$ cat src/rtl/ripple_carry_adder.sv
// Ripple-carry adder with registered sum, carry-out and signed overflow.
// Ports: clk, reset (sync, active-high), a, b, cin -> sum, c_out, overflow.
module ripple_carry_adder #(
  parameter int WIDTH = 2
) (
  input  logic             clk,
  input  logic             reset,
  input  logic [WIDTH-1:0] a,
  input  logic [WIDTH-1:0] b,
  input  logic             cin,
  output logic [WIDTH-1:0] sum,
  output logic             c_out,
  output logic             overflow
);

  logic [WIDTH:0]   c;
  logic [WIDTH-1:0] s;

  assign c[0] = cin;

  for (genvar i = 0; i < WIDTH; i++) begin : g_cell
    logic p;
    assign p      = a[i] ^ b[i];
    assign s[i]   = p ^ c[i];
    assign c[i+1] = (a[i] & b[i]) | (c[i] & p);
  end

  // For WIDTH=1 the carry into the MSB is cin itself (c[0]).
  always_ff @(posedge clk) begin
    if (reset) begin
      sum      <= '0;
      c_out    <= 1'b0;
      overflow <= 1'b0;
    end else begin
      sum      <= s;
      c_out    <= c[WIDTH];
      overflow <= c[WIDTH] ^ c[WIDTH-1];
    end
  end

endmodule

$ cat config.mk
export PLATFORM = asap7
export DESIGN_NAME = ripple_carry_adder
export DESIGN_NICKNAME = d
export VERILOG_FILES = /design/src/rtl/ripple_carry_adder.sv
export SDC_FILE = /design/constraint.sdc
export NUM_CORES = 1
export LEC_CHECK = 0
export ABC_CLOCK_PERIOD_IN_PS = 380
export BUFFER_PORTS_ARGS = -buffer_cell BUFx2_ASAP7_75t_R
export CAP_MARGIN = 15
export CORE_AREA = 1 1 5.1 5.3
export CORNER = WC
export CTS_BUF_LIST = BUFx8_ASAP7_75t_R
export DETAILED_ROUTE_END_ITERATION = 6
export DIE_AREA = 0 0 6.1 6.3
export GPL_TIMING_DRIVEN = 0
export PLACE_DENSITY = 0.35
export SLEW_MARGIN = 25
export SYNTH_ARGS = -nofsm -noshare
export SYNTH_HDL_FRONTEND = slang
export SYNTH_SLANG_ARGS = --single-unit
$ cat constraint.sdc
# times in ps, capacitances in fF
create_clock -name clk -period 380 [get_ports clk]
set_clock_uncertainty 20 [all_clocks]
set_input_delay 76 -clock clk [delete_from_list [all_inputs] [get_ports clk]]
set_output_delay 76 -clock clk [all_outputs]
set_load 1 [all_outputs]
==> out/summary.json, run 1 <==
{
  "yosys_register_bits": 4,
  "vias_per_cell": 2.76,
  "netlist-cell-type-count": 7,
  "cts.repair_timing.setup_buffer_count": 0,
  "setup_violating_endpoint_count_in_the_final_report": 0,
  "ys_warn_count": 1,
  "period_minus_slack_ps": 267,
  "tns_ps": 0,
  "ctsHtreeMaxLevel": 1,
  "clock-sinks": 4,
  "data_required_time_of_the_critical_path_ps": 284,
  "synth_seq_area_share_pct": 43.5,
  "number_of_max_cap_violations": 0,
  "clk_tree_root_cell": "BUFx8",
  "routed_antenna_nets": 0,
  "initial_utilization_pct": 16.4,
  "finalNetCount": 47,
  "drt_iter0_drc": 4,
  "worst_hold_path.endpoint": "overflow",
  "final.period_utilization_pct": 70.4,
  "post_synth_main_area_contributors": "DFFHQNx1, FAx1, INVx1",
  "grt_util_m3_pct": 2.12,
  "layout.core_utilization_pct": 29.3,
  "syn_nets": 32,
  "gr_layer_usage_m4_pct": 1.83,
  "max_clock_freq_ghz": 3.74,
  "die_w_um": 6.10,
  "numCtsBuffers": 3,
  "clkTransAtPathRegs_ps": 13,
  "cts-root-to-sink-buffers": 2,
  "clock_tree_from_tritoncts": "built",
  "fillerInstances": 90,
  "grt_pass1_wl_um": 64,
  "totalPowerFinal_uw": 41.8,
  "globalRouteTotalUtil_pct": 1.62,
  "number_of_hold_slack_violations_in_the_final_timing_report": 0,
  "holdCritPathClass": "in -> reg",
  "post_cts_hold_buffer_count": 0,
  "detailedRoute.firstPassIterationCount": 2,
  "postCtsResizedCells": 0,
  "path_max_fanout": 1,
  "ir_drop_mv": 1.77,
  "power_per_cell_area_nw_per_um2": 8680,
  "syn_avg_cell_area_um2": 0.117,
  "setup.worst_path.end_class": "primary output",
  "drc": 0,
  "whs_path_depth": 3,
  "syn_inst": 23,
  "wl_um": 40,
  "largest_net_degree_at_the_start_of_global_routing": 5,
  "dr_vias": 182,
  "grt_pass1_vias": 198,
  "max-slew-margin-rel_pct": 69.9,
  "critical_path_class": "reg -> out",
  "floorplan_core_area_um2": 16.4,
  "rows": 15,
  "die_h_um": 6.30,
  "timing.final.max_slew_violations": 0,
  "syn_std_cell_area_um2": 2.68,
  "area_growth_from_synthesis_to_final_layout_pct": 79.3,
  "final_layout_size_suffix_gt1_share_pct": 55.6,
  "overflow": 0,
  "die_area_um2": 38.4,
  "hold-worst-slack_ps": 40.7,
  "drt-wirelength-per-cell_um": 0.606,
  "cp-start-kind": "flop",
  "placement.io_buffers": 10,
  "status": "complete, no violations",
  "gr_busiest_metal": "M5",
  "antenna-diode-count": 0,
  "power_leakage_uw": 0.0494,
  "timing_worst_slew_pin_value_ps": 96.3,
  "gr-usage-m2_pct": 1.43,
  "hold_start": "reset",
  "dpl.hpwl_um": 36.9,
  "worstPathArrival_ps": 171,
  "num_io_pins": 11,
  "portion_of_synthesized_cell_area_occupied_by_the_leading_cell_type_pct": 43.5,
  "grt_setup_unrepaired": "no",
  "post-synth-top-area-cell": "DFFHQNx1",
  "place_congestion": 0.457
}
## through the flow
stage               area [um^2]  setup slack (ps)  std cells
floorplan                  2.68              78.8         23
global placement           4.29              45.1         63
detailed placement         4.29              44.9         63
CTS                        4.81               111         66
global route               4.81              97.2         66
finish                     4.81               113         66
## synth_stat cells
master	n
OA21x2	1
AND2x2	3
FAx1	2
INVx3	3
INVx1	8
AND3x1	2
DFFHQNx1	4
## layout by cell type, fill, tap and decap left out
master    netlist  routed
FAx1            2       2
DFFHQNx1        4       4
AND3x1          2       2
BUFx2           0      10
INVx3           3       3
AND2x2          3       3
OA21x2          1       1
INVx1           8       8
BUFx8           0       3
## cell type report
type                            count  area, um^2  share of cell area (%)
Multi-Input combinational cell      8       0.948                    19.7
Inverter                           11       0.569                    11.8
Clock buffer                        3       0.525                    10.9
Sequential cell                     4        1.17                    24.2
Timing Repair Buffer               10       0.729                    15.2
Tap cell                           30       0.875                    18.2
## layer usage
metal	routed length (um)	share of wire, %	up-vias
M1	-	-	83
M2	8	20	75
M7	0	0	-
M6	0	0	0
M3	14	35	16
M4	10	25	8
M5	6	15	0
## worst max-delay path, stage by stage, from the launching register on
cell	delay (ps)
DFFHQNx1	71
INVx1	16
BUFx2	28
## flip-flops by register name, summed over array words and instances (netlist names)
name      cells
sum           2
c_out         1
overflow      1
## how the worst max path moves through the flow
stage,startpoint,endpoint
final,c_out,c_out
after floorplan,b[0],sum[1]
after global routing,b[0],sum[1]
after global placement,b[0],sum[1]
after CTS,c_out,c_out
after detailed placement,b[0],sum[1]
## cell families after synthesis
group / share of synthesized area, %
adders and majority gates: 15.2
DFF: 43.5
AOI/OAI and AO/OA: 3.80
and+or+nand+nor: 16.3
buffers and inverters: 21.2
## report_power, final
part	total (uW)	switching (uW)	internal (uW)
clock	25.0	4.17	20.8
combinational	5.56	2.43	3.11
sequential	11.3	0.215	11.0
(Power assumes the default switching activity.)
==> inputs of run 2 (changes only) <==
--- a/config.mk
+++ b/config.mk
@@ -5,7 +5,7 @@
 export SDC_FILE = /design/constraint.sdc
 export NUM_CORES = 1
 export LEC_CHECK = 0
-export ABC_CLOCK_PERIOD_IN_PS = 380
+export ABC_CLOCK_PERIOD_IN_PS = 230
 export BUFFER_PORTS_ARGS = -buffer_cell BUFx2_ASAP7_75t_R
 export CAP_MARGIN = 15
 export CORE_AREA = 1 1 5.1 5.3
@@ -14,7 +14,7 @@
 export DETAILED_ROUTE_END_ITERATION = 6
 export DIE_AREA = 0 0 6.1 6.3
 export GPL_TIMING_DRIVEN = 0
-export PLACE_DENSITY = 0.35
+export PLACE_DENSITY = 0.36
 export SLEW_MARGIN = 25
 export SYNTH_ARGS = -nofsm -noshare
 export SYNTH_HDL_FRONTEND = slang
==> constraint.sdc (replaced) <==
# times in ps, capacitances in fF
create_clock -name clk -period 230 [get_ports clk]
set_clock_uncertainty 20 [all_clocks]
set_input_delay 46 -clock clk [delete_from_list [all_inputs] [get_ports clk]]
set_output_delay 46 -clock clk [all_outputs]
set_load 1 [all_outputs]
==> run 2 against run 1 <==
Against the previous run:
- the run now ends with setup timing unresolved
- combinational power rose by 120%
- non-clock buffer count up 2
- clock-buffer cell count stayed put
- power up 72%
- largest power group unchanged
- first-iteration DRC count up 50%
- sequential power rose by 65%
- critical path depth unchanged
==> out/summary.json, run 2 (same netlist as run 1, synthesis figures left out) <==
{
  "status": "complete, but fails checks",
  "violations": "setup timing",
  "detailedRoute.firstPassIterationCount": {"value": 2, "change": "unchanged"},
  "final_layout_size_suffix_gt1_share": {"value": 65.8, "unit": "%", "change": "+10 points"},
  "dr_vias": {"value": 200, "change": "+9.9%"},
  "die_h": {"value": 6.30, "unit": "um", "change": "unchanged"},
  "initial_utilization": {"value": 16.4, "unit": "%", "change": "unchanged"},
  "critPathTopFamily": "flip-flops",
  "wl": {"value": 41, "unit": "um", "change": "+2.5%"},
  "power_per_cell_area": {"value": 13300, "unit": "nW/um^2", "change": "+53%"},
  "setup.worst_path.end_class": "primary output",
  "clk_tree_root_cell": "BUFx8",
  "regMostFlops": "sum",
  "holdCritPathClass": "in -> reg",
  "power_switching": {"value": 12.1, "unit": "uW", "change": "+78%"},
  "period_minus_slack_ps": 236,
  "grt_pass1_vias": {"value": 238, "change": "+20%"},
  "final.period_utilization_pct": 103,
  "internal-power": {"value": 59.7, "unit": "uW", "change": "+71%"},
  "relative_contribution_of_sequential_cells_to_total_power": {"value": 25.8, "unit": "%", "change": "-1.1 points"},
  "area_growth_from_synthesis_to_final_layout_pct": 101,
  "floorplan_core_area": {"value": 16.4, "unit": "um^2", "change": "unchanged"},
  "clock_share_of_power": {"value": 57.3, "unit": "%", "change": "-2.5 points"},
  "whs_path_depth": {"value": 3, "change": "unchanged"},
  "pwr-share-comb": {"value": 16.9, "unit": "%", "change": "+3.6 points"},
  "grt_pass1_wl": {"value": 76, "unit": "um", "change": "+19%"},
  "clkTransAtPathRegs": {"value": 13, "unit": "ps", "change": "about the same"},
  "place.detailed.instances": {"value": 63, "change": "unchanged"},
  "finalNetCount": {"value": 49, "change": "+4.3%"},
  "cp-start-kind": "flop",
  "clock-sinks": {"value": 4, "change": "unchanged"},
  "timing_worst_slew_pin_value": {"value": 97.5, "unit": "ps", "change": "+1.27 ps"},
  "final_cells": {"value": 68, "change": "+3.0%"},
  "place_worst_setup_slack": {"value": -88.3, "unit": "ps", "change": "-133 ps"},
  "crit_chain": "INVx1 -> BUFx3",
  "timing.final.max_slew_violations": {"value": 0, "change": "unchanged"},
  "worst_hold_path.endpoint": "overflow",
  "slowest_stage_cell_crit_path": "DFFHQNx1",
  "max_clock_freq_ghz": 4.23,
  "drt_iter0_drc": {"value": 6, "change": "+2"},
  "vias_per_cell": {"value": 2.94, "change": "+6.7%"},
  "grt_setup_unrepaired": "yes",
  "antenna-diode-count": {"value": 0, "change": "unchanged"},
  "number_of_max_cap_violations": {"value": 0, "change": "unchanged"},
  "max-slew-margin-rel": {"value": 69.5, "unit": "%", "change": "-0.40 points"},
  "path_max_fanout": {"value": 1, "change": "unchanged"},
  "placement.io_buffers": {"value": 10, "change": "unchanged"},
  "drt-wirelength-per-cell": {"value": 0.603, "unit": "um", "change": "-0.51%"},
  "die_area": {"value": 38.4, "unit": "um^2", "change": "unchanged"},
  "flip_flop_and_latch_area": {"value": 1.17, "unit": "um^2", "change": "unchanged"},
  "die_w": {"value": 6.10, "unit": "um", "change": "unchanged"},
  "rows": {"value": 15, "change": "unchanged"},
  "power_leakage": {"value": 0.0634, "unit": "uW", "change": "+28%"},
  "clock_tree_from_tritoncts": "built",
  "globalRouteTotalUtil": {"value": 1.83, "unit": "%", "change": "+0.21 points"},
  "fillerInstances": {"value": 86, "change": "-4.4%"},
  "ir_drop": {"value": 2.27, "unit": "mV", "change": "+28%"},
  "layout_common_cells": "INVx1, BUFx3, DFFHQNx1, BUFx2",
  "top_signal_layer_used": "M5",
  "cts-root-to-sink-buffers": {"value": 2, "change": "unchanged"},
  "routedLengthm2": {"value": 10, "unit": "um", "change": "+25%"},
  "largestRegisters": "sum: 2 flops, c_out: 1 flops, overflow: 1 flops",
  "place_congestion": {"value": 0.457, "change": "unchanged"},
  "worstPathArrival": {"value": 170, "unit": "ps", "change": "about the same"},
  "critical_path.n_buffers_inverters": {"value": 2, "change": "unchanged"},
  "number_of_hold_slack_violations_in_the_final_timing_report": {"value": 0, "change": "unchanged"},
  "largest_register_ff_count": {"value": 2, "change": "unchanged"},
  "numCtsBuffers": {"value": 3, "change": "unchanged"},
  "post-route-worst-setup-slack": {"value": -6.41, "unit": "ps", "change": "-119 ps"},
  "post_cts_hold_buffer_count": {"value": 0, "change": "unchanged"},
  "route.m4.wl": {"value": 9, "unit": "um", "change": "-10%"},
  "overflow": {"value": 0, "change": "unchanged"},
  "num_io_pins": {"value": 11, "change": "unchanged"},
  "ctsHtreeMaxLevel": {"value": 1, "change": "unchanged"},
  "critical_path_class": "reg -> out",
  "routed_wire_length_on_m3": {"value": 17, "unit": "um", "change": "+21%"},
  "routed_antenna_nets": {"value": 0, "change": "unchanged"},
  "data_required_time_of_the_critical_path": {"value": 164, "unit": "ps", "change": "-120 ps"},
  "multi_input_gate_area": {"value": 0.948, "unit": "um^2", "change": "unchanged"},
  "power.share.switching": {"value": 16.9, "unit": "%", "change": "+0.57 points"},
  "setup_violating_endpoint_count_in_the_final_report": {"value": 4, "change": "+4"},
  "critical-path-max-stage-delay": {"value": 71, "unit": "ps", "change": "about the same"},
  "hold_start": "reset",
  "drc": {"value": 0, "change": "unchanged"},
  "largest_net_degree_at_the_start_of_global_routing": {"value": 5, "change": "unchanged"}
}
-- run 2: stage by stage --
stage | power, uW | setup TNS (ps) | hold WS [ps] | area, um^2 | util, %
floorplan | 25.1 | -36.0 | 44.9 | 2.89 | -
global placement | 29.2 | -229 | 71.5 | 4.49 | 27.4
detailed placement | 29.2 | -231 | 72.1 | 4.49 | 27.4
CTS | 72.1 | -29.1 | 11.0 | 5.28 | 32.2
global route | 74.3 | -50.5 | 15.0 | 5.39 | 32.9
finish | 71.9 | -21.9 | 9.78 | 5.39 | 32.9
-- run 2: cell type report --
type	count	share of cell area, %
Sequential cell	4	21.6
Timing Repair Buffer	12	20.5
Multi-Input combinational cell	8	17.6
Tap cell	30	16.2
Inverter	11	14.3
Clock buffer	3	9.73
-- run 2: timing repair --
item                       in CTS  in global routing
setup buffers                   2                  0
gates resized for setup         7                  5
setup endpoints to repair       6                  6
pin swaps                       2                  3
-- run 2: how the worst max path moves through the flow --
stage                         from        to  slack [ps]  cells after the start
after floorplan                cin    sum[1]         -27                      5
after global placement         cin    sum[1]         -87                      6
after detailed placement       cin    sum[1]         -88                      6
after CTS                   sum[1]    sum[1]          -8                      2
after global routing      overflow  overflow         -12                      2
final                       sum[1]    sum[1]          -6                      2
-- run 2: power by group through the flow --
stage / logic [uW] / registers, uW / clock network [uW]
finish: 12.1 / 18.6 / 41.2
global route: 12.8 / 18.6 / 42.9
CTS: 11.7 / 18.6 / 41.8
detailed placement: 10.3 / 18.9 / 0
global placement: 10.3 / 18.9 / 0
floorplan: 6.23 / 18.9 / 0
-- run 2: routing by layer --
layer | track usage (%) | vias up
M1 | - | 87
M2 | 2.36 | 92
M3 | 2.52 | 13
M4 | 2.29 | 8
M5 | 2.29 | 0
M6 | 0 | 0
M7 | 0 | -
==> inputs of run 3 (changes only) <==
--- a/config.mk
+++ b/config.mk
@@ -15,6 +15,7 @@
 export DIE_AREA = 0 0 6.1 6.3
 export GPL_TIMING_DRIVEN = 0
 export PLACE_DENSITY = 0.36
+export REMOVE_ABC_BUFFERS = 1
 export SLEW_MARGIN = 25
 export SYNTH_ARGS = -nofsm -noshare
 export SYNTH_HDL_FRONTEND = slang
==> run 3 against run 2 <==
Against the previous run:
- maximum frequency is 0.14% higher
- utilization is 0.71 points lower
- largest cell class unchanged
- die area stayed put
- combinational power is 6% lower
- final cell count is 2.9% lower
- via count is 6.5% lower
- highest routed layer unchanged
- the flow still finishes with violations (setup timing)
- non-clock buffer count is 2 lower
- critical path depth stayed put
==> out/summary.json, run 3 (same netlist as run 1, synthesis figures left out) <==
{
  "max-slew-margin-rel": {"value": 70.4, "unit": "%", "change": "+0.89 points"},
  "die_h": {"value": 6.30, "unit": "um", "change": "unchanged"},
  "ctsHtreeMaxLevel": {"value": 1, "change": "unchanged"},
  "setup.worst_path.end_class": "primary output",
  "timing_worst_slew_pin_value": {"value": 94.7, "unit": "ps", "change": "-2.86 ps"},
  "max_clock_freq": {"value": 4.24, "unit": "GHz", "change": "+0.14%"},
  "final_layout_size_suffix_gt1_share": {"value": 63.9, "unit": "%", "change": "-1.9 points"},
  "most_common_cell_after_layout_fill_and_taps_aside": "INVx1",
  "holdCritPathClass": "in -> reg",
  "gr_busiest_metal": "M5",
  "cts-root-to-sink-buffers": {"value": 2, "change": "unchanged"},
  "die_w": {"value": 6.10, "unit": "um", "change": "unchanged"},
  "overflow": {"value": 0, "change": "unchanged"},
  "path_max_fanout": {"value": 1, "change": "unchanged"},
  "largest_register_ff_count": {"value": 2, "change": "unchanged"},
  "dr_vias": {"value": 187, "change": "-6.5%"},
  "globalRouteTotalUtil": {"value": 1.64, "unit": "%", "change": "-0.19 points"},
  "status": "complete, but fails checks",
  "numCtsBuffers": {"value": 3, "change": "unchanged"},
  "floorplan_core_area": {"value": 16.4, "unit": "um^2", "change": "unchanged"},
  "antenna-diode-count": {"value": 0, "change": "unchanged"},
  "grt_pass1_wl": {"value": 66, "unit": "um", "change": "-13%"},
  "violations": "setup timing",
  "hold-worst-slack": {"value": 11.0, "unit": "ps", "change": "+1.26 ps"},
  "number_of_max_cap_violations": {"value": 0, "change": "unchanged"},
  "place.detailed.instances": {"value": 63, "change": "unchanged"},
  "critical_path_class": "reg -> out",
  "placement.io_buffers": {"value": 10, "change": "unchanged"},
  "grt_pass1_vias": {"value": 217, "change": "-8.8%"},
  "timing.final.max_slew_violations": {"value": 0, "change": "unchanged"},
  "finalNetCount": {"value": 47, "change": "-4.1%"},
  "clock_tree_from_tritoncts": "built",
  "largestRegisters": "sum: 2 flops, c_out: 1 flops, overflow: 1 flops",
  "clock-sinks": {"value": 4, "change": "unchanged"},
  "drc": {"value": 0, "change": "unchanged"},
  "gr_layer_usage_m4": {"value": 1.72, "unit": "%", "change": "-0.57 points"},
  "ir_drop": {"value": 2.88, "unit": "mV", "change": "+27%"},
  "initial_utilization": {"value": 16.4, "unit": "%", "change": "unchanged"},
  "setup_violating_endpoint_count_in_the_final_report": {"value": 4, "change": "unchanged"},
  "worstPathArrival": {"value": 170, "unit": "ps", "change": "about the same"},
  "detailedRoute.firstPassIterationCount": {"value": 1, "change": "-1"},
  "clk_tree_root_cell": "BUFx8",
  "clkTransAtPathRegs": {"value": 13, "unit": "ps", "change": "about the same"},
  "slowest_stage_cell_crit_path": "DFFHQNx1",
  "whs_path_depth": {"value": 3, "change": "unchanged"},
  "final.period_utilization": {"value": 103, "unit": "%", "change": "-0.14 points"},
  "cp-start-kind": "flop",
  "num_io_pins": {"value": 11, "change": "unchanged"},
  "tns": {"value": -22.2, "unit": "ps", "change": "-0.313 ps"},
  "area_growth_from_synthesis_to_final_layout_pct": 96.7,
  "vias_per_cell": {"value": 2.83, "change": "-3.7%"},
  "power_leakage": {"value": 0.0623, "unit": "uW", "change": "-1.7%"},
  "rows": {"value": 15, "change": "unchanged"},
  "final_cells": {"value": 66, "change": "-2.9%"},
  "place_congestion": {"value": 0.457, "change": "unchanged"},
  "data_required_time_of_the_critical_path": {"value": 164, "unit": "ps", "change": "about the same"},
  "largest_net_degree_at_the_start_of_global_routing": {"value": 5, "change": "unchanged"},
  "routed_antenna_nets": {"value": 0, "change": "unchanged"},
  "critical-path-max-stage-delay": {"value": 71, "unit": "ps", "change": "about the same"},
  "crit_chain": "INVx1 -> BUFx3",
  "regMostFlops": "sum",
  "post-route-worst-setup-slack": {"value": -6.09, "unit": "ps", "change": "+0.326 ps"},
  "drt-wirelength-per-cell": {"value": 0.561, "unit": "um", "change": "-7.0%"},
  "totalPowerFinal": {"value": 71.0, "unit": "uW", "change": "-1.2%"},
  "number_of_hold_slack_violations_in_the_final_timing_report": {"value": 0, "change": "unchanged"},
  "drt_iter0_drc": {"value": 0, "change": "-6"},
  "die_area": {"value": 38.4, "unit": "um^2", "change": "unchanged"},
  "power_per_cell_area": {"value": 13500, "unit": "nW/um^2", "change": "+0.99%"},
  "layout_common_cells": "INVx1, INVx3, DFFHQNx1, BUFx3",
  "grt_setup_unrepaired": "yes",
  "gr-usage-m2": {"value": 1.84, "unit": "%", "change": "-0.52 points"},
  "grt_util_m3": {"value": 1.79, "unit": "%", "change": "-0.73 points"},
  "post_cts_hold_buffer_count": {"value": 0, "change": "unchanged"},
  "period_minus_slack": {"value": 236, "unit": "ps", "change": "-0.326 ps"},
  "wl": {"value": 37, "unit": "um", "change": "-9.8%"},
  "place_worst_setup_slack": {"value": -74.1, "unit": "ps", "change": "+14.2 ps"}
}
-- run 3: cell count changes in the layout (fill, tap and decap cells not counted), sizes merged --
cell / delta
BUF: -2
-- run 3: report_power, final --
group	switching (uW)	total, uW	internal (uW)
logic	4.36	11.4	6.95
clock network	6.75	41.1	34.3
registers	0.358	18.6	18.2
-- run 3: path summary, 6_finish.rpt --
path,start,end
min,reset,overflow
max,sum[1],sum[1]
-- run 3: metrics by stage --
stage | instance area (um^2) | utilization (%)
detailed placement | 4.29 | 26.1
floorplan | 2.68 | -
global placement | 4.29 | 26.1
global route | 5.28 | 32.2
finish | 5.28 | 32.2
CTS | 4.91 | 30.0
-- run 3: layer usage --
layer	wire (um)	vias up
M1	-	83
M4	9	8
M2	10	78
M7	0	-
M5	5	0
M3	12	18
M6	0	0
-- run 3: what timing repair did --
item / in CTS / in global routing
endpoints found under the hold margin: 0 / 0
gates resized for setup: 7 / 13
setup buffers: 0 / 0
setup endpoints to repair: 5 / 5
pin swaps: 3 / 3
-- run 3: layout make-up --
cell class	instances	area (um^2)
Tap cell	30	0.875
Multi-Input combinational cell	8	0.948
Inverter	11	0.671
Sequential cell	4	1.17
Timing Repair Buffer	10	1.09
Clock buffer	3	0.525
Fill cell	95	11.1
-- run 3: worst max-delay path: cells and delay by family (launching register included) --
kind / cells / cell delay (ps)
flip-flops: 1 / 71
buffers and inverters: 2 / 42
